This run uses the ASAP7 PDK with modified .lib files. The gates' delay, capacitance and power values were changed, so the results differ from those of the original ASAP7. The other PDK files (.lef, .gds, wire RC) are unchanged.

## config.mk

```make
export PLATFORM = asap7
export DESIGN_NAME = mem_arbiter_flat
export DESIGN_NICKNAME = d
export VERILOG_FILES = /design/src/rtl/mem_arbiter_pkg.sv /design/src/rtl/mem_arbiter_if.sv /design/src/rtl/mem_arbiter_arb_rr2.sv /design/src/rtl/mem_arbiter.sv /design/src/flat_wrapper.sv
export SDC_FILE = /design/constraint.sdc
export NUM_CORES = 1
export LEC_CHECK = 0
export BUFFER_PORTS_ARGS = -buffer_cell BUFx2_ASAP7_75t_R
export CAP_MARGIN = 5
export CORE_MARGIN = 1
export CORE_UTILIZATION = 48
export CORNER = TC
export DETAILED_ROUTE_END_ITERATION = 16
export PLACE_DENSITY = 0.82
export SYNTH_ARGS = -nofsm -noshare
export SYNTH_HDL_FRONTEND = slang
export SYNTH_SLANG_ARGS = --single-unit
export TC_NLDM_LIB_FILES = /design/modified/asap7sc7p5t_AO_RVT_TT_nldm_211120.lib /design/modified/asap7sc7p5t_INVBUF_RVT_TT_nldm_220122.lib /design/modified/asap7sc7p5t_OA_RVT_TT_nldm_211120.lib /design/modified/asap7sc7p5t_SIMPLE_RVT_TT_nldm_211120.lib /design/modified/asap7sc7p5t_SEQ_RVT_TT_nldm_220123.lib
export TNS_END_PERCENT = 10
```

## constraint.sdc

```tcl
# times in ps, capacitances in fF
create_clock -name clk -period 410 [get_ports clk]
set_input_delay 20.5 -clock clk [delete_from_list [all_inputs] [get_ports clk]]
set_output_delay 20.5 -clock clk [all_outputs]
set_load 0.5 [all_outputs]
```

## src/rtl/mem_arbiter_pkg.sv

```systemverilog
// Shared types and constants for the fetch/data memory arbiter.
package mem_arbiter_pkg;

   typedef enum logic [1:0] {
      IDLE  = 2'd0,
      GNT_I = 2'd1,
      GNT_D = 2'd2
   } state_t;

   // Grant ids stored in last_grant
   localparam logic GRANT_I = 1'b0;
   localparam logic GRANT_D = 1'b1;

   // Bit positions in the one-hot winner vector
   localparam int unsigned WIN_I = 0;
   localparam int unsigned WIN_D = 1;

   localparam int unsigned WAIT_W = 8;

endpackage

```

## src/rtl/mem_arbiter_if.sv

```systemverilog
// Fetch, data and shared-memory signal bundle for mem_arbiter.
interface mem_arbiter_if #(
   parameter int unsigned ADDR_W = 32,
   parameter int unsigned DATA_W = 32
) ();
   localparam int unsigned STRB_W = DATA_W / 8;

   logic              i_req;
   logic [ADDR_W-1:0] i_addr;
   logic [DATA_W-1:0] i_rdata;
   logic              i_ack;
   logic              i_err;

   logic              d_req;
   logic              d_we;
   logic [ADDR_W-1:0] d_addr;
   logic [DATA_W-1:0] d_wdata;
   logic [STRB_W-1:0] d_wstrb;
   logic [DATA_W-1:0] d_rdata;
   logic              d_ack;
   logic              d_err;

   logic              mem_req;
   logic              mem_we;
   logic [ADDR_W-1:0] mem_addr;
   logic [DATA_W-1:0] mem_wdata;
   logic [STRB_W-1:0] mem_wstrb;
   logic              mem_ready;
   logic [DATA_W-1:0] mem_rdata;

   modport slave (
      input  i_req, i_addr, d_req, d_we, d_addr, d_wdata, d_wstrb, mem_ready, mem_rdata,
      output i_rdata, i_ack, i_err, d_rdata, d_ack, d_err,
             mem_req, mem_we, mem_addr, mem_wdata, mem_wstrb
   );

   modport master (
      output i_req, i_addr, d_req, d_we, d_addr, d_wdata, d_wstrb, mem_ready, mem_rdata,
      input  i_rdata, i_ack, i_err, d_rdata, d_ack, d_err,
             mem_req, mem_we, mem_addr, mem_wdata, mem_wstrb
   );
endinterface

```

## src/rtl/mem_arbiter_arb_rr2.sv

```systemverilog
// Two-way round-robin winner select: on a tie the requester not granted last wins.
module arb_rr2
   import mem_arbiter_pkg::*;
(
   input  logic       i_req_i,
   input  logic       i_req_d,
   input  logic       i_last_grant,
   output logic [1:0] o_win_c
);

   always_comb begin
      o_win_c = 2'b00;
      if (i_req_i && i_req_d) begin
         if (i_last_grant == GRANT_I) o_win_c[WIN_D] = 1'b1;
         else                         o_win_c[WIN_I] = 1'b1;
      end else if (i_req_i) begin
         o_win_c[WIN_I] = 1'b1;
      end else if (i_req_d) begin
         o_win_c[WIN_D] = 1'b1;
      end
   end

endmodule

```

## src/rtl/mem_arbiter.sv

```systemverilog
// Arbitrates fetch and load/store requests onto one single-port memory,
// with round-robin ties, payload latching at grant and a bounded wait.
module mem_arbiter
   import mem_arbiter_pkg::*;
#(
   parameter int unsigned ADDR_W  = 32,
   parameter int unsigned DATA_W  = 32,
   parameter int unsigned TIMEOUT = 255
) (
   input  logic          clk,
   input  logic          rst,
   mem_arbiter_if.slave  bus
);
   localparam int unsigned STRB_W = DATA_W / 8;

   state_t            r_state,  w_state_nxt;
   logic              r_last,   w_last_nxt;
   logic [WAIT_W-1:0] r_wait,   w_wait_nxt;
   logic              r_we,     w_we_nxt;
   logic [ADDR_W-1:0] r_addr,   w_addr_nxt;
   logic [DATA_W-1:0] r_wdata,  w_wdata_nxt;
   logic [STRB_W-1:0] r_wstrb,  w_wstrb_nxt;

   logic [1:0] w_win;
   logic       w_timeout;
   logic       w_done;
   logic       w_grant_i;
   logic       w_grant_d;

   arb_rr2 u_arb (
      .i_req_i      (bus.i_req),
      .i_req_d      (bus.d_req),
      .i_last_grant (r_last),
      .o_win_c      (w_win)
   );

   always_ff @(posedge clk or posedge rst) begin
      if (rst) begin
         r_state <= IDLE;
         r_last  <= GRANT_I;
         r_wait  <= '0;
         r_we    <= 1'b0;
         r_addr  <= '0;
         r_wdata <= '0;
         r_wstrb <= '0;
      end else begin
         r_state <= w_state_nxt;
         r_last  <= w_last_nxt;
         r_wait  <= w_wait_nxt;
         r_we    <= w_we_nxt;
         r_addr  <= w_addr_nxt;
         r_wdata <= w_wdata_nxt;
         r_wstrb <= w_wstrb_nxt;
      end
   end

   // Next state; a completing grant hands over directly to a waiting other side
   always_comb begin
      w_state_nxt = r_state;
      w_last_nxt  = r_last;
      w_wait_nxt  = r_wait;
      w_we_nxt    = r_we;
      w_addr_nxt  = r_addr;
      w_wdata_nxt = r_wdata;
      w_wstrb_nxt = r_wstrb;
      w_done      = 1'b0;
      w_grant_i   = 1'b0;
      w_grant_d   = 1'b0;
      w_timeout   = (r_wait == WAIT_W'(TIMEOUT - 1)) && !bus.mem_ready;

      case (r_state)
         IDLE: begin
            w_grant_i = w_win[WIN_I];
            w_grant_d = w_win[WIN_D];
         end
         GNT_I: begin
            w_done = bus.mem_ready || w_timeout;
            if (w_done) begin
               if (bus.d_req) w_grant_d   = 1'b1;
               else           w_state_nxt = IDLE;
            end else begin
               w_wait_nxt = r_wait + WAIT_W'(1);
            end
         end
         GNT_D: begin
            w_done = bus.mem_ready || w_timeout;
            if (w_done) begin
               if (bus.i_req) w_grant_i   = 1'b1;
               else           w_state_nxt = IDLE;
            end else begin
               w_wait_nxt = r_wait + WAIT_W'(1);
            end
         end
         default: w_state_nxt = IDLE;
      endcase

      if (w_grant_i) begin
         w_state_nxt = GNT_I;
         w_last_nxt  = GRANT_I;
         w_wait_nxt  = '0;
         w_we_nxt    = 1'b0;
         w_addr_nxt  = bus.i_addr;
         w_wdata_nxt = '0;
         w_wstrb_nxt = '0;
      end
      if (w_grant_d) begin
         w_state_nxt = GNT_D;
         w_last_nxt  = GRANT_D;
         w_wait_nxt  = '0;
         w_we_nxt    = bus.d_we;
         w_addr_nxt  = bus.d_addr;
         w_wdata_nxt = bus.d_wdata;
         w_wstrb_nxt = bus.d_wstrb;
      end
   end

   assign bus.mem_req   = (r_state == GNT_I) || (r_state == GNT_D);
   assign bus.mem_we    = r_we;
   assign bus.mem_addr  = r_addr;
   assign bus.mem_wdata = r_wdata;
   assign bus.mem_wstrb = r_wstrb;

   assign bus.i_ack   = (r_state == GNT_I) && w_done;
   assign bus.i_err   = (r_state == GNT_I) && w_timeout;
   assign bus.d_ack   = (r_state == GNT_D) && w_done;
   assign bus.d_err   = (r_state == GNT_D) && w_timeout;
   assign bus.i_rdata = bus.mem_rdata;
   assign bus.d_rdata = bus.mem_rdata;

endmodule

```

## src/flat_wrapper.sv

```systemverilog
// flat-port wrapper written by rule: the top's interface ports become plain ports
module mem_arbiter_flat import mem_arbiter_pkg::*;
#(
   parameter int unsigned ADDR_W  = 32,
   parameter int unsigned DATA_W  = 32,
   parameter int unsigned TIMEOUT = 255
)
  (clk, rst, bus_i_req, bus_i_addr, bus_d_req, bus_d_we, bus_d_addr, bus_d_wdata, bus_d_wstrb, bus_mem_ready, bus_mem_rdata, bus_i_rdata, bus_i_ack, bus_i_err, bus_d_rdata, bus_d_ack, bus_d_err, bus_mem_req, bus_mem_we, bus_mem_addr, bus_mem_wdata, bus_mem_wstrb);
  mem_arbiter_if #(.ADDR_W(ADDR_W), .DATA_W(DATA_W)) bus_i ();
  input  logic clk;
  input  logic rst;
  input wire logic [$bits(bus_i.i_req)-1:0] bus_i_req;
  input wire logic [$bits(bus_i.i_addr)-1:0] bus_i_addr;
  input wire logic [$bits(bus_i.d_req)-1:0] bus_d_req;
  input wire logic [$bits(bus_i.d_we)-1:0] bus_d_we;
  input wire logic [$bits(bus_i.d_addr)-1:0] bus_d_addr;
  input wire logic [$bits(bus_i.d_wdata)-1:0] bus_d_wdata;
  input wire logic [$bits(bus_i.d_wstrb)-1:0] bus_d_wstrb;
  input wire logic [$bits(bus_i.mem_ready)-1:0] bus_mem_ready;
  input wire logic [$bits(bus_i.mem_rdata)-1:0] bus_mem_rdata;
  output wire logic [$bits(bus_i.i_rdata)-1:0] bus_i_rdata;
  output wire logic [$bits(bus_i.i_ack)-1:0] bus_i_ack;
  output wire logic [$bits(bus_i.i_err)-1:0] bus_i_err;
  output wire logic [$bits(bus_i.d_rdata)-1:0] bus_d_rdata;
  output wire logic [$bits(bus_i.d_ack)-1:0] bus_d_ack;
  output wire logic [$bits(bus_i.d_err)-1:0] bus_d_err;
  output wire logic [$bits(bus_i.mem_req)-1:0] bus_mem_req;
  output wire logic [$bits(bus_i.mem_we)-1:0] bus_mem_we;
  output wire logic [$bits(bus_i.mem_addr)-1:0] bus_mem_addr;
  output wire logic [$bits(bus_i.mem_wdata)-1:0] bus_mem_wdata;
  output wire logic [$bits(bus_i.mem_wstrb)-1:0] bus_mem_wstrb;
  assign bus_i.i_req = bus_i_req;
  assign bus_i.i_addr = bus_i_addr;
  assign bus_i.d_req = bus_d_req;
  assign bus_i.d_we = bus_d_we;
  assign bus_i.d_addr = bus_d_addr;
  assign bus_i.d_wdata = bus_d_wdata;
  assign bus_i.d_wstrb = bus_d_wstrb;
  assign bus_i.mem_ready = bus_mem_ready;
  assign bus_i.mem_rdata = bus_mem_rdata;
  assign bus_i_rdata = bus_i.i_rdata;
  assign bus_i_ack = bus_i.i_ack;
  assign bus_i_err = bus_i.i_err;
  assign bus_d_rdata = bus_i.d_rdata;
  assign bus_d_ack = bus_i.d_ack;
  assign bus_d_err = bus_i.d_err;
  assign bus_mem_req = bus_i.mem_req;
  assign bus_mem_we = bus_i.mem_we;
  assign bus_mem_addr = bus_i.mem_addr;
  assign bus_mem_wdata = bus_i.mem_wdata;
  assign bus_mem_wstrb = bus_i.mem_wstrb;
  mem_arbiter #(.ADDR_W(ADDR_W), .DATA_W(DATA_W), .TIMEOUT(TIMEOUT)) u_core (.clk(clk), .rst(rst), .bus(bus_i));
endmodule
```

## asap7_excerpts/config.mk

```make
# Some lines of asap7/config.mk
# The design's config.mk overrides what is set with ?=.
export DONT_USE_CELLS          = *x1p*_ASAP7* *xp*_ASAP7*
export DONT_USE_CELLS          += SDF* ICG*
export MIN_ROUTING_LAYER       ?= M2
export MIN_CLK_ROUTING_LAYER   ?= M4
export MAX_ROUTING_LAYER       ?= M7
```

## asap7_excerpts/tech.lef

```lef
# Some lines of asap7/lef/asap7_tech_1x_201209.lef
LAYER M1
  TYPE ROUTING ;
  DIRECTION VERTICAL ;
  PITCH 0.036 ;
  WIDTH 0.018 ;
END M1
LAYER M2
  TYPE ROUTING ;
  DIRECTION HORIZONTAL ;
  WIDTH 0.018 ;
  PITCH 0.045 0.036 ;
END M2
LAYER M3
  TYPE ROUTING ;
  DIRECTION VERTICAL ;
  PITCH 0.036 ;
  WIDTH 0.018 ;
END M3
LAYER M4
  TYPE ROUTING ;
  DIRECTION HORIZONTAL ;
  PITCH 0.048 ;
  WIDTH 0.024 ;
END M4
LAYER M5
  TYPE ROUTING ;
  DIRECTION VERTICAL ;
  PITCH 0.048 ;
  WIDTH 0.024 ;
END M5
LAYER M6
  TYPE ROUTING ;
  DIRECTION HORIZONTAL ;
  PITCH 0.064 ;
  WIDTH 0.032 ;
END M6
LAYER M7
  TYPE ROUTING ;
  DIRECTION VERTICAL ;
  PITCH 0.064 ;
  WIDTH 0.032 ;
  TYPE ROUTING ;
  DIRECTION VERTICAL ;
END M7
# Some lines of asap7/lef/asap7sc7p5t_28_R_1x_220121a.lef
SITE asap7sc7p5t
  CLASS CORE ;
  SIZE 0.054 BY 0.270 ;
END asap7sc7p5t
```

## asap7_excerpts/setRC.tcl

```tcl
# Some lines of asap7/setRC.tcl
# kohm/um and fF/um, for estimates until the routed wires are extracted.
set_layer_rc -layer M2 -resistance 4.62311E-02 -capacitance 1.84542E-01
set_layer_rc -layer M3 -resistance 3.63251E-02 -capacitance 1.53955E-01
set_layer_rc -layer M4 -resistance 2.03083E-02 -capacitance 1.89434E-01
set_layer_rc -layer M5 -resistance 1.93005E-02 -capacitance 1.71593E-01
set_layer_rc -layer M6 -resistance 1.18619E-02 -capacitance 1.76146E-01
set_layer_rc -layer M7 -resistance 1.25311E-02 -capacitance 1.47030E-01
set_wire_rc -signal -resistance 3.23151E-02 -capacitance 1.73323E-01
set_wire_rc -clock -resistance 5.13971E-02 -capacitance 1.44549E-01
```

## asap7_excerpts/modified/cells.lib

```liberty
/* Modified .lib (not the original ASAP7 values) */
/* An excerpt, not the whole library; the values are the modified ones that the flow read. Cells:
   for some kinds of gate, the type with the most instances after synthesis (run 1). It also covers
   part of the worst setup path after synthesis (run 1). Some of that path's arcs have their delay
   table, with only the index points near the path's slews and loads. Where several tables fit an
   arc's edges, the slowest sets its delay; tables that set no delay on this path are left out. The
   other tables are samples, cut to their first index points. All files have the units and
   conditions of the first. Everything else is left out. */
/* /design/modified/asap7sc7p5t_AO_RVT_TT_nldm_211120.lib (modified) */
library (asap7sc7p5t_AO_RVT_TT_nldm_211120) {
  delay_model : table_lookup;
  capacitive_load_unit (1,ff);
  leakage_power_unit : "1pW";
  time_unit : "1ps";
  voltage_unit : "1V";
  input_threshold_pct_fall : 50;
  input_threshold_pct_rise : 50;
  nom_voltage : 0.7;
  output_threshold_pct_fall : 50;
  output_threshold_pct_rise : 50;
  slew_lower_threshold_pct_fall : 10;
  slew_lower_threshold_pct_rise : 10;
  slew_upper_threshold_pct_fall : 90;
  slew_upper_threshold_pct_rise : 90;
  lu_table_template (delay_template_7x7_x1) {
    variable_1 : input_net_transition;
    variable_2 : total_output_net_capacitance;
  }
  power_lut_template (power_template_7x7_x1) {
    variable_1 : input_transition_time;
    variable_2 : total_output_net_capacitance;
  }
  cell (AO221x1_ASAP7_75t_R) {
    area : 0.1458;
    leakage_power () {
      value : 51.0708;
    }
    pin (Y) {
      direction : output;
      function : "(A1 * A2) + (B1 * B2) + (C)";
      max_capacitance : 46.08;
      timing () {
        related_pin : "A1";
        timing_sense : positive_unate;
        timing_type : combinational;
        cell_rise (delay_template_7x7_x1) {
          index_1 ("5, 10, 20");
          index_2 ("0.72, 1.44");
          values ( \
            "29.425, 33.798", \
            "31.0807, 35.4499", \
            "34.8304, 39.2097" \
          );
        }
      }
      internal_power () {
        related_pin : "C";
        when : "(!A1 * !A2 * !B1 * !B2)";
        rise_power (power_template_7x7_x1) {
          index_1 ("5, 10");
          index_2 ("0.72, 1.44");
          values ( \
            "0.180224, 0.187471", \
            "0.175894, 0.18283" \
          );
        }
      }
    }
    pin (A1) {
      direction : input;
      capacitance : 0.401123;
      rise_capacitance : 0.395183;
      fall_capacitance : 0.401123;
    }
    pin (A2) {
      direction : input;
      capacitance : 0.371965;
      rise_capacitance : 0.370083;
      fall_capacitance : 0.371965;
    }
    pin (B1) {
      direction : input;
      capacitance : 0.440161;
      rise_capacitance : 0.439998;
      fall_capacitance : 0.440161;
    }
    pin (B2) {
      direction : input;
      capacitance : 0.412211;
      rise_capacitance : 0.412211;
      fall_capacitance : 0.407494;
    }
    pin (C) {
      direction : input;
      capacitance : 0.409409;
      rise_capacitance : 0.403964;
      fall_capacitance : 0.409409;
    }
  }
}
/* /design/modified/asap7sc7p5t_INVBUF_RVT_TT_nldm_220122.lib (modified) */
library (asap7sc7p5t_INVBUF_RVT_TT_nldm_211120) {
  lu_table_template (delay_template_7x7_x1) {
    variable_1 : input_net_transition;
    variable_2 : total_output_net_capacitance;
  }
  power_lut_template (power_template_7x7_x1) {
    variable_1 : input_transition_time;
    variable_2 : total_output_net_capacitance;
  }
  cell (BUFx2_ASAP7_75t_R) {
    area : 0.0729;
    leakage_power () {
      value : 99.591;
    }
    pin (Y) {
      direction : output;
      function : "A";
      max_capacitance : 92.16;
      timing () {
        related_pin : "A";
        timing_sense : positive_unate;
        timing_type : combinational;
        cell_rise (delay_template_7x7_x1) {
          index_1 ("5, 10, 20");
          index_2 ("1.44, 2.88, 5.76");
          values ( \
            "13.1971, 15.7809, 20.437", \
            "14.5824, 17.1119, 21.8533", \
            "17.0999, 19.6466, 24.282" \
          );
        }
      }
      internal_power () {
        related_pin : "A";
        rise_power (power_template_7x7_x1) {
          index_1 ("5, 10, 20");
          index_2 ("1.44, 2.88, 5.76");
          values ( \
            "0.225931, 0.236735, 0.246492", \
            "0.221192, 0.2311, 0.242148", \
            "0.211329, 0.217654, 0.224748" \
          );
        }
      }
    }
    pin (A) {
      direction : input;
      capacitance : 0.560993;
      rise_capacitance : 0.560993;
      fall_capacitance : 0.560941;
    }
  }
  cell (INVx1_ASAP7_75t_R) {
    area : 0.04374;
    leakage_power () {
      value : 31.2069;
    }
    pin (Y) {
      direction : output;
      function : "!A";
      max_capacitance : 46.08;
      timing () {
        related_pin : "A";
        timing_sense : negative_unate;
        timing_type : combinational;
        cell_rise (delay_template_7x7_x1) {
          index_1 ("5, 10");
          index_2 ("0.72, 1.44");
          values ( \
            "7.52879, 10.727", \
            "9.4823, 12.6613" \
          );
        }
      }
    }
    pin (A) {
      direction : input;
      capacitance : 0.657124;
      rise_capacitance : 0.657124;
      fall_capacitance : 0.656826;
    }
  }
}
/* /design/modified/asap7sc7p5t_OA_RVT_TT_nldm_211120.lib (modified) */
library (asap7sc7p5t_OA_RVT_TT_nldm_211120) {
  lu_table_template (delay_template_7x7_x1) {
    variable_1 : input_net_transition;
    variable_2 : total_output_net_capacitance;
  }
  cell (OA21x2_ASAP7_75t_R) {
    area : 0.10206;
    leakage_power () {
      value : 90.6892;
    }
    pin (Y) {
      direction : output;
      function : "(A1 * B) + (A2 * B)";
      max_capacitance : 92.16;
      timing () {
        related_pin : "A1";
        timing_sense : positive_unate;
        timing_type : combinational;
        cell_rise (delay_template_7x7_x1) {
          index_1 ("5, 10");
          index_2 ("1.44, 2.88, 5.76");
          values ( \
            "15.5658, 18.2874, 23.0111", \
            "16.6882, 19.4079, 24.1258" \
          );
        }
      }
    }
    pin (A1) {
      direction : input;
      capacitance : 0.554684;
      rise_capacitance : 0.547145;
      fall_capacitance : 0.554684;
    }
    pin (A2) {
      direction : input;
      capacitance : 0.584891;
      rise_capacitance : 0.583924;
      fall_capacitance : 0.584891;
    }
    pin (B) {
      direction : input;
      capacitance : 0.572654;
      rise_capacitance : 0.572654;
      fall_capacitance : 0.565111;
    }
  }
}
/* /design/modified/asap7sc7p5t_SIMPLE_RVT_TT_nldm_211120.lib (modified) */
library (asap7sc7p5t_SIMPLE_RVT_TT_nldm_211120) {
  lu_table_template (delay_template_7x7_x1) {
    variable_1 : input_net_transition;
    variable_2 : total_output_net_capacitance;
  }
  cell (AND3x1_ASAP7_75t_R) {
    area : 0.08748;
    leakage_power () {
      value : 67.5092;
    }
    pin (Y) {
      direction : output;
      function : "(A * B * C)";
      max_capacitance : 46.08;
      timing () {
        related_pin : "B";
        timing_sense : positive_unate;
        timing_type : combinational;
        cell_fall (delay_template_7x7_x1) {
          index_1 ("40, 80");
          index_2 ("0.72, 1.44");
          values ( \
            "29.84, 33.1745", \
            "38.1895, 41.709" \
          );
        }
      }
    }
    pin (A) {
      direction : input;
      capacitance : 0.513087;
      rise_capacitance : 0.512519;
      fall_capacitance : 0.513087;
    }
    pin (B) {
      direction : input;
      capacitance : 0.481123;
      rise_capacitance : 0.481123;
      fall_capacitance : 0.470758;
    }
    pin (C) {
      direction : input;
      capacitance : 0.480492;
      rise_capacitance : 0.480492;
      fall_capacitance : 0.469171;
    }
  }
  cell (NAND2x1_ASAP7_75t_R) {
    area : 0.08748;
    leakage_power () {
      value : 38.3189;
    }
    pin (Y) {
      direction : output;
      function : "(!A) + (!B)";
      max_capacitance : 46.08;
      timing () {
        related_pin : "A";
        timing_sense : negative_unate;
        timing_type : combinational;
        cell_rise (delay_template_7x7_x1) {
          index_1 ("5, 10, 20");
          index_2 ("0.72, 1.44, 2.88");
          values ( \
            "8.50922, 10.9399, 15.6807", \
            "9.91585, 12.4263, 17.1513", \
            "12.9156, 15.3787, 20.1622" \
          );
        }
      }
    }
    pin (A) {
      direction : input;
      capacitance : 1.00008;
      rise_capacitance : 1.00008;
      fall_capacitance : 0.963511;
    }
    pin (B) {
      direction : input;
      capacitance : 1.00023;
      rise_capacitance : 0.998731;
      fall_capacitance : 1.00023;
    }
  }
  cell (NOR2x1_ASAP7_75t_R) {
    area : 0.08748;
    leakage_power () {
      value : 50.0583;
    }
    pin (Y) {
      direction : output;
      function : "(!A * !B)";
      max_capacitance : 46.08;
      timing () {
        related_pin : "A";
        timing_sense : negative_unate;
        timing_type : combinational;
        cell_rise (delay_template_7x7_x1) {
          index_1 ("5, 10");
          index_2 ("0.72, 1.44, 2.88");
          values ( \
            "7.12204, 9.27502, 13.5164", \
            "8.27587, 10.4459, 14.7093" \
          );
        }
      }
    }
    pin (A) {
      direction : input;
      capacitance : 0.811102;
      rise_capacitance : 0.780632;
      fall_capacitance : 0.811102;
    }
    pin (B) {
      direction : input;
      capacitance : 0.823916;
      rise_capacitance : 0.823916;
      fall_capacitance : 0.821915;
    }
  }
  cell (OR3x1_ASAP7_75t_R) {
    area : 0.08748;
    leakage_power () {
      value : 40.5025;
    }
    pin (Y) {
      direction : output;
      function : "(A) + (B) + (C)";
      max_capacitance : 46.08;
      timing () {
        related_pin : "B";
        timing_sense : positive_unate;
        timing_type : combinational;
        cell_fall (delay_template_7x7_x1) {
          index_1 ("40, 80");
          index_2 ("0.72, 1.44, 2.88");
          values ( \
            "41.4723, 45.7203, 52.7206", \
            "49.3636, 53.8284, 61.0747" \
          );
        }
      }
    }
    pin (A) {
      direction : input;
      capacitance : 0.656575;
      rise_capacitance : 0.656575;
      fall_capacitance : 0.654247;
    }
    pin (B) {
      direction : input;
      capacitance : 0.613899;
      rise_capacitance : 0.601335;
      fall_capacitance : 0.613899;
    }
    pin (C) {
      direction : input;
      capacitance : 0.614216;
      rise_capacitance : 0.60048;
      fall_capacitance : 0.614216;
    }
  }
  cell (OR5x1_ASAP7_75t_R) {
    area : 0.11664;
    pin (Y) {
      direction : output;
      function : "(A) + (B) + (C) + (D) + (E)";
      max_capacitance : 46.08;
      timing () {
        related_pin : "E";
        timing_sense : positive_unate;
        timing_type : combinational;
        cell_fall (delay_template_7x7_x1) {
          index_1 ("5, 10, 20, 40");
          index_2 ("1.44, 2.88, 5.76");
          values ( \
            "58.4834, 66.9589, 80.8414", \
            "59.7297, 68.2542, 82.1318", \
            "61.9409, 70.4583, 84.3337", \
            "65.7367, 74.2421, 88.1157" \
          );
        }
      }
    }
    pin (A) {
      direction : input;
      capacitance : 0.573494;
      rise_capacitance : 0.573494;
      fall_capacitance : 0.57198;
    }
    pin (B) {
      direction : input;
      capacitance : 0.52133;
      rise_capacitance : 0.508553;
      fall_capacitance : 0.52133;
    }
    pin (C) {
      direction : input;
      capacitance : 0.519487;
      rise_capacitance : 0.506343;
      fall_capacitance : 0.519487;
    }
    pin (D) {
      direction : input;
      capacitance : 0.520186;
      rise_capacitance : 0.507316;
      fall_capacitance : 0.520186;
    }
    pin (E) {
      direction : input;
      capacitance : 0.561598;
      rise_capacitance : 0.547795;
      fall_capacitance : 0.561598;
    }
  }
  cell (TIEHIx1_ASAP7_75t_R) {
    area : 0.04374;
    leakage_power () {
      value : 0.385807;
    }
    pin (H) {
      direction : output;
      function : "1";
    }
  }
  cell (XNOR2x2_ASAP7_75t_R) {
    area : 0.16038;
    leakage_power () {
      value : 167.941;
    }
    pin (Y) {
      direction : output;
      function : "(A * B) + (!A * !B)";
      max_capacitance : 92.16;
      timing () {
        related_pin : "B";
        timing_sense : negative_unate;
        timing_type : combinational;
        when : "!A";
        cell_rise (delay_template_7x7_x1) {
          index_1 ("5, 10, 20");
          index_2 ("1.44, 2.88");
          values ( \
            "25.3808, 28.3531", \
            "26.7637, 29.716", \
            "29.45, 32.4247" \
          );
        }
      }
    }
    pin (A) {
      direction : input;
      capacitance : 0.904569;
      rise_capacitance : 0.900605;
      fall_capacitance : 0.904569;
    }
    pin (B) {
      direction : input;
      capacitance : 0.874524;
      rise_capacitance : 0.874524;
      fall_capacitance : 0.777266;
    }
  }
}
/* /design/modified/asap7sc7p5t_SEQ_RVT_TT_nldm_220123.lib (modified) */
library (asap7sc7p5t_SEQ_RVT_TT_nldm_220123) {
  lu_table_template (delay_template_7x7) {
    variable_1 : input_net_transition;
    variable_2 : total_output_net_capacitance;
  }
  power_lut_template (passive_power_template_7x1) {
    variable_1 : input_transition_time;
  }
  cell (DFFASRHQNx1_ASAP7_75t_R) {
    area : 0.37908;
    leakage_power () {
      value : 227.958;
    }
    pin (QN) {
      direction : output;
      function : "IQN";
      max_capacitance : 46.08;
      timing () {
        related_pin : "CLK";
        timing_sense : non_unate;
        timing_type : rising_edge;
        cell_fall (delay_template_7x7) {
          index_1 ("5, 10");
          index_2 ("2.88, 5.76");
          values ( \
            "59.8223, 71.7743", \
            "61.3614, 73.3133" \
          );
        }
      }
    }
    pin (CLK) {
      direction : input;
      capacitance : 0.495302;
      rise_capacitance : 0.495302;
      fall_capacitance : 0.493373;
      internal_power () {
        when : "(!D * !RESETN * !SETN * !QN)";
        rise_power (passive_power_template_7x1) {
          index_1 ("5, 10");
          values ( \
            "0.285705, 0.282596" \
          );
        }
      }
    }
    pin (D) {
      direction : input;
      capacitance : 0.600997;
      rise_capacitance : 0.600997;
      fall_capacitance : 0.597868;
    }
    pin (RESETN) {
      direction : input;
      capacitance : 0.791575;
      rise_capacitance : 0.791575;
      fall_capacitance : 0.788937;
    }
    pin (SETN) {
      direction : input;
      capacitance : 1.15501;
      rise_capacitance : 1.15265;
      fall_capacitance : 1.15501;
    }
    ff (IQN,IQNN) {
      clear : "!SETN";
      clocked_on : "CLK";
      next_state : "!D";
      preset : "!RESETN";
    }
  }
}
```

# results with the modified .lib
Use of the excerpt's cells after synthesis (run 1):

Instances and area
* BUFx2: number 97, total area 7.071 um2
* DFFASRHQNx1: number 80, total area 30.326 um2
* INVx1: number 78, total area 3.412 um2
* AND3x1: number 45, total area 3.937 um2
* OA21x2: number 33, total area 3.368 um2
* AO221x1: number 32, total area 4.666 um2
* NOR2x1: number 7, total area 0.612 um2
* OR3x1: number 6, total area 0.525 um2
* NAND2x1: number 5, total area 0.437 um2
* XNOR2x2: number 4, total area 0.642 um2
* OR5x1: number 2, total area 0.233 um2
* TIEHIx1: number 1, total area 0.044 um2
* other types (15): number 136, total area 15.324 um2
* all cells: number 526, total area 70.596 um2

Slew, load and delay along the worst setup path after synthesis (run 1):

OpenSTA, ideal clock, no wires.

* path type: register to register
* clock arrival at the launching flip-flop: 0.0 ps

Arc by arc
* DFFASRHQNx1: pins CLK->QN, edge in and out rise->fall, slew at the input 0.0 ps, fanout 5, output load 4.00 fF, cell delay 62.9 ps
* OR3x1: pins B->Y, edge in and out fall->fall, slew at the input 40.3 ps, fanout 2, output load 1.22 fF, cell delay 44.5 ps
* OR5x1: pins E->Y, edge in and out fall->fall, slew at the input 18.6 ps, fanout 7, output load 4.43 fF, cell delay 77.6 ps
* AND3x1: pins B->Y, edge in and out fall->fall, slew at the input 48.7 ps, fanout 2, output load 1.26 fF, cell delay 34.2 ps
* XNOR2x2: pins B->Y, edge in and out fall->rise, slew at the input 15.3 ps, fanout 1, output load 0.48 fF, cell delay 26.2 ps
* AND3x1: pins C->Y, edge in and out rise->rise, slew at the input 8.1 ps, fanout 1, output load 0.60 fF, cell delay 27.9 ps

* data arrival time: 273.3 ps
* data required time: 389.4 ps
* slack: 116.1 ps

# results with the modified .lib
==> metrics.yaml, run 1 <==
finalPower_mw: 1.492
tightest_slew_ps: 261.0
p_clk_share_pct: 10.5
cap_violations: 0
gp_congestion: 0.5936
cts_buffer_depth: 2
peakVddDrop_mv: 3.527
die_h_um: 14.13
antennaDiodeCount: 0
drv_slew: 0
nets: 904
hold_viol_final: 0
swShare_pct: 28.92
critPathMaxFanout: 34
synthCells: 526
internal-power_mw: 1.061
dr.pass1.iters: 4
core_um2: 143.7
drt_first_iter_violations: 163
grt_pass1_wl_um: 2647
placed_cells: 778
ys_ff_latch: 80
endpoint: "bus_i_ack"
clock-root-buffer: "BUFx4"
cellLeakagePower_nw: 41.31
timing.final.crit_share_pct: 88.78
power.switching_mw: 0.4317
numCtsBuffers: 9
dieWidth_um: 14.13
routedWlPerCell_um: 2.014
fin_crit_ps: 364.0
busiest_layer: "M2"
use_m4_pct: 4.189
m4_length_um: 292
grt_pass1_vias: 5562
utilization_pct: 61.81
crit_path_start: "u_core.r_wait[4]$_DFFE_PP0P_"
vias_per_cell: 6.918
skew_ps: 3.467
r2r_cells: 5
pwr-share-seq_pct: 30.2
drt-total-wl_um: 1724
dp_hpwl_um: 1189
reg2reg_setup_slack_ps: 56
core.rowCount: 44
drc_errors: 0
timing.fmax_mhz: 2747
finalSetupTns_ps: 0
insertion_delay_ps: 48
comb_power_share_pct: 59.4
cts_tree: "built"
worstReg2RegEnd: "u_core.bus.mem_wdata[1]$_DFFE_PP0P_"
synthFlopType: "DFFASRHQNx1"
critPathMaxStageDelay_ps: 71
fin_cells: 856
gr-total-overflow: 0
use_m3_pct: 19.24
global_route.usage.m2_pct: 22.16
antenna_left: 0
cts_resized: 0
vias: 5922
mostFrequentLayoutCells: "245 x BUFx2, 80 x DFFASRHQNx1, 80 x TIEHIx1"
area_delta_synth_final_pct: 25.82
critPathCaptureType: "output port"
path_cells: "OR3x1 > OR5x1 > BUFx3 > NAND2x1 > AND3x1 > BUFx2"
yosysSeqAreaShare_pct: 42.96
wl_m3_um: 772
boundaryPins: 276
async_flop_share_pct: 100.0
grt_usage_pct: 10.35
port_buffers: 179
hp-class: "in -> reg"
path_class: "reg -> out"
syn_area_um2: 70.60
slew_headroom_pct: 18.44
status: "complete, no violations"
crit_arrival_ps: 343
rsz0062_at_grt: "no"
initial_core_util_pct: 49.13
grt_max_degree: 70
regToRegStartpoint: "u_core.r_wait[4]$_DFFE_PP0P_"
cp-start-kind: "register"
drive_gt1_share_pct: 53.78
final_common_cell: "BUFx2"
crit_slowest_cell: "DFFASRHQNx1"
powerDensity_mw_per_mm2: 16800
finalSetupViolCount: 0
path_clk_slew_ps: 18
dieArea_um2: 199.6
ys_types: 27
syn_avg_cell_area_um2: 0.1342
required_ps: 390
wl_m2_um: 520
yosysWarnings: 1
clock_sinks: 80
htree_num_levels: 3
metal layers:
metal	part of all wire, %	vias up
M2	30	2962
M6	0.17	0
M7	0	-
M5	7.8	27
M3	45	627
M1	-	2111
M4	17	195
cell usage after synthesis, types with 4 or more instances:
| cell type | count | area [µm²] |
|---|---|---|
| OAI21x1 | 5 | 0.5832 |
| AO21x2 | 32 | 3.266 |
| NAND2x1 | 5 | 0.4374 |
| DFFASRHQNx1 | 80 | 30.33 |
| AND2x4 | 22 | 3.208 |
| NOR2x1 | 7 | 0.6124 |
| AND3x1 | 45 | 3.937 |
| AND2x2 | 18 | 1.575 |
| BUFx2 | 97 | 7.071 |
| OA21x2 | 33 | 3.368 |
| AO221x1 | 32 | 4.666 |
| OA211x2 | 32 | 3.732 |
| AND4x1 | 4 | 0.4082 |
| AO21x1 | 7 | 0.6124 |
| INVx1 | 78 | 3.412 |
| XNOR2x2 | 4 | 0.6415 |
| OR3x1 | 6 | 0.5249 |
| BUFx6f | 4 | 0.5832 |
timing repair:
item	CTS	global route
hold buffers	65	0
setup buffers	0	0
setup endpoints to repair	0	0
hold endpoints to repair	33	0
through the flow:
stage	area, µm²	setup WS [ps]	hold slack [ps]
floorplan	74.05	116.1	26.85
global placement	82.65	75.43	39.39
detailed placement	82.65	66.72	39.36
CTS	88.82	47.96	4.395
global route	88.82	36.79	2.781
finish	88.82	46.01	5.716
power groups by stage:
stage / logic (mW) / registers, mW / clock network (mW)
after CTS: 0.887 / 0.451 / 0.157
after global placement: 0.860 / 0.455 / 0
after detailed placement: 0.871 / 0.457 / 0
after global routing: 0.921 / 0.455 / 0.165
after floorplan: 0.702 / 0.449 / 0
final: 0.886 / 0.450 / 0.156
flip-flops by register name, summed over array words and instances (netlist names):
name	count
u_core.bus.mem_addr	32
u_core.bus.mem_wdata	32
u_core.r_wait	8
u_core.bus.mem_wstrb	4
u_core.r_state	2
u_core.bus.mem_we	1
u_core.r_last	1
logic make-up after synthesis:
group / synth area share (%)
simple gates: 16.34
xor+xnor: 1.136
flops: 42.96
compound gates: 23.46
other cells: 0.06196
buf+inv: 16.05
worst max-delay path: cells and delay by family, from the launching register on:
family	cells	cell delay [ps]
simple gates	4	171
flops	1	71
buf+inv	2	50
layout make-up:
| cell class | count | area [µm²] |
|---|---|---|
| clock buffer | 13 | 1.429 |
| fill | 693 | 54.88 |
| inverter | 78 | 3.441 |
| multi-input combinational | 263 | 28.90 |
| sequential | 80 | 30.33 |
| tap | 88 | 2.566 |
| tie | 80 | 3.499 |
| timing repair buffer | 254 | 18.66 |
worst min path at each step:
stage | from | endpoint | slack, ps | cells after the start
floorplan | bus_d_addr[0] | u_core.bus.mem_addr[0]$_DFFE_PP0P_ | 27 | 1
global placement | bus_d_addr[27] | u_core.bus.mem_addr[27]$_DFFE_PP0P_ | 39 | 2
detailed placement | bus_d_addr[24] | u_core.bus.mem_addr[24]$_DFFE_PP0P_ | 39 | 2
CTS | bus_d_wdata[22] | u_core.bus.mem_wdata[22]$_DFFE_PP0P_ | 4 | 3
global route | bus_d_wdata[24] | u_core.bus.mem_wdata[24]$_DFFE_PP0P_ | 3 | 3
finish | bus_d_wdata[22] | u_core.bus.mem_wdata[22]$_DFFE_PP0P_ | 6 | 3
(Power assumes the default switching activity.)
==> run 2: changes to the inputs <==
--- a/config.mk
+++ b/config.mk
@@ -10,6 +10,7 @@
 export CORE_MARGIN = 1
 export CORE_UTILIZATION = 48
 export CORNER = TC
+export CTS_BUF_LIST = BUFx16f_ASAP7_75t_R
 export DETAILED_ROUTE_END_ITERATION = 16
 export PLACE_DENSITY = 0.82
 export SYNTH_ARGS = -nofsm -noshare
# results with the modified .lib
==> metrics.yaml, run 2 (synthesis results as in run 1) <==
clock_sinks: 80
crit_arrival_ps: 388
htree_num_levels: 3
slew_headroom_pct: 17.28
area_delta_synth_final_pct: 24.06
cts_buffer_depth: 2
skew_ps: 3.040
cellLeakagePower_nw: 41.53
global_route.usage.m2_pct: 22.21
crit_slowest_cell: "OR5x1"
core_um2: 143.7
use_m3_pct: 17.96
ctsHoldBuffers: 25
initial_core_util_pct: 49.13
cts_resized: 0
required_ps: 438
worstHoldPathCells: 2
die_h_um: 14.13
rsz0062_at_grt: "no"
status: "complete, no violations"
hp-class: "in -> reg"
finalSetupViolCount: 0
peakVddDrop_mv: 4.888
cp_num_buf_inv: 0
hold_viol_final: 0
drt_first_iter_violations: 209
cp-start-kind: "register"
hold_path_end: "u_core.bus.mem_addr[12]$_DFFE_PP0P_"
drt-total-wl_um: 1675
cts_tree: "built"
insertion_delay_ps: 36
cpLargestDelayFamily: "simple AND/OR/NAND/NOR gates"
port_buffers: 179
busiest_layer: "M2"
dieWidth_um: 14.13
fin_crit_ps: 359.5
critPathMaxFanout: 45
cts_setup_buffers: 0
grt_max_degree: 70
final_common_cell: "BUFx2"
drc_errors: 0
path_class: "reg -> reg"
post_dp_cell_area_um2: 82.65
mostFrequentLayoutCells: "204 x BUFx2, 80 x DFFASRHQNx1, 80 x TIEHIx1"
fillerInstances: 699
utilization_pct: 60.95
path_clk_slew_ps: 9
grt_pass1_wl_um: 2571
worstReg2RegEnd: "u_core.bus.mem_wstrb[3]$_DFFE_PP0P_"
grt_usage_pct: 10.06
boundaryPins: 276
timing.final.crit_share_pct: 87.68
powerDensity_mw_per_mm2: 18540
grt_pass1_vias: 5292
dp_hpwl_um: 1189
use_m4_pct: 4.067
finalSetupTns_ps: 0
timing.fmax_mhz: 2782
final_area_um2: 87.58
gr-total-overflow: 0
drive_gt1_share_pct: 51.10
critPathCaptureType: "register"
routedWlPerCell_um: 2.053
antennaDiodeCount: 0
vias: 5749
critPathMaxStageDelay_ps: 70
r2r_cells: 5
nets: 864
cap_violations: 0
antenna_left: 0
hp-start: "bus_d_addr[12]"
vias_per_cell: 7.045
dr.pass1.iters: 4
core.rowCount: 44
reg2reg_setup_slack_ps: 50
numCtsBuffers: 9
regToRegStartpoint: "u_core.r_wait[1]$_DFFE_PP0P_"
gp_congestion: 0.5936
clock-root-buffer: "BUFx16f"
tightest_slew_ps: 264.7
dieArea_um2: 199.6
drv_slew: 0
path_cells: "OR4x1 > OR5x1 > OA21x2 > AND2x2 > AO21x2"
==> run 2: per-stage QoR <==
step	total power [mW]	hold WS [ps]	worst slack, ps	cells
global route	1.674	0.2326	46.42	816
CTS	1.628	0.005117	63.35	816
finish	1.624	1.238	50.50	816
global placement	1.315	39.39	75.43	778
floorplan	1.150	26.85	116.1	605
detailed placement	1.328	39.36	66.72	778
==> run 2: worst max path at each step <==
stage | startpoint | slack (ps) | cells after the start | end
global route | u_core.r_wait[1]$_DFFE_PP0P_ | 46 | 5 | u_core.bus.mem_wstrb[3]$_DFFE_PP0P_
global placement | u_core.r_wait[4]$_DFFE_PP0P_ | 75 | 5 | u_core.bus.mem_wdata[0]$_DFFE_PP0P_
finish | u_core.r_wait[1]$_DFFE_PP0P_ | 50 | 5 | u_core.bus.mem_wstrb[3]$_DFFE_PP0P_
floorplan | u_core.r_wait[4]$_DFFE_PP0P_ | 116 | 5 | u_core.r_wait[0]$_DFFE_PP0P_
CTS | u_core.r_wait[4]$_DFFE_PP0P_ | 63 | 5 | u_core.bus.mem_wstrb[3]$_DFFE_PP0P_
detailed placement | u_core.r_wait[4]$_DFFE_PP0P_ | 67 | 5 | u_core.bus.mem_wstrb[3]$_DFFE_PP0P_
==> run 2: layout make-up <==
class | count | area, µm² | share of cell area, %
clock buffer | 9 | 2.887 | 3.296
clock inverter | 4 | 0.2187 | 0.2497
inverter | 78 | 3.441 | 3.929
multi-input combinational | 263 | 28.90 | 32.99
sequential | 80 | 30.33 | 34.63
tap | 88 | 2.566 | 2.930
tie | 80 | 3.499 | 3.995
timing repair buffer | 214 | 15.75 | 17.98
==> run 2: where the power goes <==
group / switching [mW] / leakage (nW) / internal (mW) / total [mW]
clock network: 0.0943 / 3.47 / 0.198 / 0.293
logic: 0.311 / 27.5 / 0.567 / 0.878
registers: 0.0425 / 10.6 / 0.411 / 0.453
==> run 2: worst register-to-register path, stage by stage (launching register included) <==
cell and delay, ps:
DFFASRHQNx1 68, OR4x1 51, OR5x1 70, OA21x2 55
AND2x2 79, AO21x2 29
==> run 2: per-layer routing <==
metal / wire (µm) / up-vias
M7: 0 / -
M2: 529 / 2915
M3: 731 / 592
M4: 271 / 182
M1: - / 2031
M6: 4 / 0
M5: 137 / 29
==> run 3: changes to the inputs <==
--- a/config.mk
+++ b/config.mk
@@ -6,13 +6,14 @@
 export NUM_CORES = 1
 export LEC_CHECK = 0
 export BUFFER_PORTS_ARGS = -buffer_cell BUFx2_ASAP7_75t_R
-export CAP_MARGIN = 5
+export CAP_MARGIN = 25
 export CORE_MARGIN = 1
 export CORE_UTILIZATION = 48
 export CORNER = TC
 export CTS_BUF_LIST = BUFx16f_ASAP7_75t_R
 export DETAILED_ROUTE_END_ITERATION = 16
 export PLACE_DENSITY = 0.82
+export REMOVE_ABC_BUFFERS = 1
 export SYNTH_ARGS = -nofsm -noshare
 export SYNTH_HDL_FRONTEND = slang
 export SYNTH_SLANG_ARGS = --single-unit
# results with the modified .lib
==> metrics.yaml, run 3 (synthesis results as in run 1) <==
status: "complete, no violations"
drt_first_iter_violations: 223
clock-root-buffer: "BUFx16f"
antenna_left: 0
dieArea_um2: 199.6
gp_congestion: 0.5908
cpLargestDelayFamily: "compound AO/OA/AOI/OAI gates"
area_delta_synth_final_pct: 24.54
clock_sinks: 80
cp_num_buf_inv: 0
tightest_slew_ps: 200.2
path_class: "reg -> reg"
core.rowCount: 44
vias_per_cell: 7.077
path_clk_slew_ps: 9
critPathCaptureType: "register"
cts_buffer_depth: 2
cellLeakagePower_nw: 41.74
skew_ps: 3.169
utilization_pct: 61.18
fin_crit_ps: 360.9
antennaDiodeCount: 0
cts_setup_buffers: 0
grt_usage_pct: 11.35
insertion_delay_ps: 37
final_common_cell: "BUFx2"
boundaryPins: 276
ff_latch_area_um2: 30.33
hp-class: "in -> reg"
routedWlPerCell_um: 2.300
grt_max_degree: 70
crit_slowest_cell: "OR5x1"
multi_input_area_um2: 28.90
htree_num_levels: 3
path_cells: "OR4x1 > OR5x1 > OAI21x1 > AO221x1 > OA21x2"
nets: 864
critPathMaxFanout: 33
grt_pass1_vias: 5472
dieWidth_um: 14.13
port_buffers: 179
layout_setup_ws_ps: 49.13
gr-total-overflow: 0
dp_slack_ps: 60.26
vias: 5796
dp_hpwl_um: 1380
cp-start-kind: "register"
rsz0062_at_grt: "no"
slew_headroom_pct: 37.45
core_um2: 143.7
powerDensity_mw_per_mm2: 18670
peakVddDrop_mv: 4.661
drive_gt1_share_pct: 51.44
grt_pass1_wl_um: 2838
hold_viol_final: 0
dr.pass1.iters: 5
drv_slew: 0
die_h_um: 14.13
fillerInstances: 693
timing.final.crit_share_pct: 88.02
drc_errors: 0
mostFrequentLayoutCells: "206 x BUFx2, 80 x DFFASRHQNx1, 80 x TIEHIx1"
required_ps: 429
critPathMaxStageDelay_ps: 70
numCtsBuffers: 9
timing.fmax_mhz: 2771
cts_tree: "built"
initial_core_util_pct: 49.13
cap_violations: 0
finalSetupViolCount: 0
drt-total-wl_um: 1884
crit_arrival_ps: 380
==> run 3: repair_timing <==
| action | in CTS | in global routing |
|---|---|---|
| resized for setup | 0 | 0 |
| endpoints found under the hold margin | 27 | 0 |
| hold buffers | 27 | 0 |
==> run 3: final cells by class <==
cell class              count  area share (%)
tie cells                  80           3.980
repair buffers            214           17.88
inverters                  78           3.914
flip-flops and latches     80           34.49
clock buffers               9           3.284
well taps                  88           2.919
clock inverters             7          0.6633
multi-input cells         263           32.87
==> run 3: final timing paths <==
kind / start / end / slack (ps) / cells after the start
min: bus_d_addr[25] / u_core.bus.mem_addr[25]$_DFFE_PP0P_ / 1 / 2
min in group asynchronous: rst / u_core.bus.mem_wdata[0]$_DFFE_PP0P_ / 15 / 2
max reg2reg: u_core.r_wait[4]$_DFFE_PP0P_ / u_core.bus.mem_addr[31]$_DFFE_PP0P_ / 49 / 5
max: u_core.r_wait[4]$_DFFE_PP0P_ / u_core.bus.mem_addr[31]$_DFFE_PP0P_ / 49 / 5
max in group asynchronous: rst / u_core.bus.mem_wdata[17]$_DFFE_PP0P_ / 264 / 3
min reg2reg: u_core.r_last$_DFFE_PP0P_ / u_core.r_last$_DFFE_PP0P_ / 56 / 1
==> run 3: worst register-to-register path: cells and delay by family, from the launching register on <==
kind             cells  stage delay, ps
flip-flops           1              68
AO/OA/AOI/OAI        3             153
AND/OR/NAND/NOR      2             122
==> run 3: stage by stage <==
step | hold WS, ps | power (mW) | cell area, µm² | instances | setup TNS (ps)
2_1_floorplan | 26.85 | 1.083 | 66.13 | 501 | -1479
3_3_place_gp | 39.31 | 1.310 | 82.48 | 776 | 0
3_5_place_dp | 39.45 | 1.325 | 82.48 | 776 | 0
4_1_cts | 0.03579 | 1.644 | 87.92 | 819 | 0
5_1_grt | 0.2892 | 1.690 | 87.92 | 819 | 0
6_report | 1.216 | 1.642 | 87.92 | 819 | 0
==> run 3: layer usage <==
metal,share of wire [%],routed length (µm),vias to the layer above,GRT usage [%]
M1,-,-,2034,-
M2,31,576,2922,23.93
M3,38,719,608,18.27
M4,20,384,152,7.608
M5,5.1,97,72,3.147
M6,5.6,106,8,6.582
M7,0,0,-,0
==> run 3: power by group <==
part	internal [mW]	switching, mW	total (mW)
logic	0.564	0.311	0.876
clock network	0.205	0.108	0.313
registers	0.410	0.0425	0.453
total	1.18	0.462	1.64
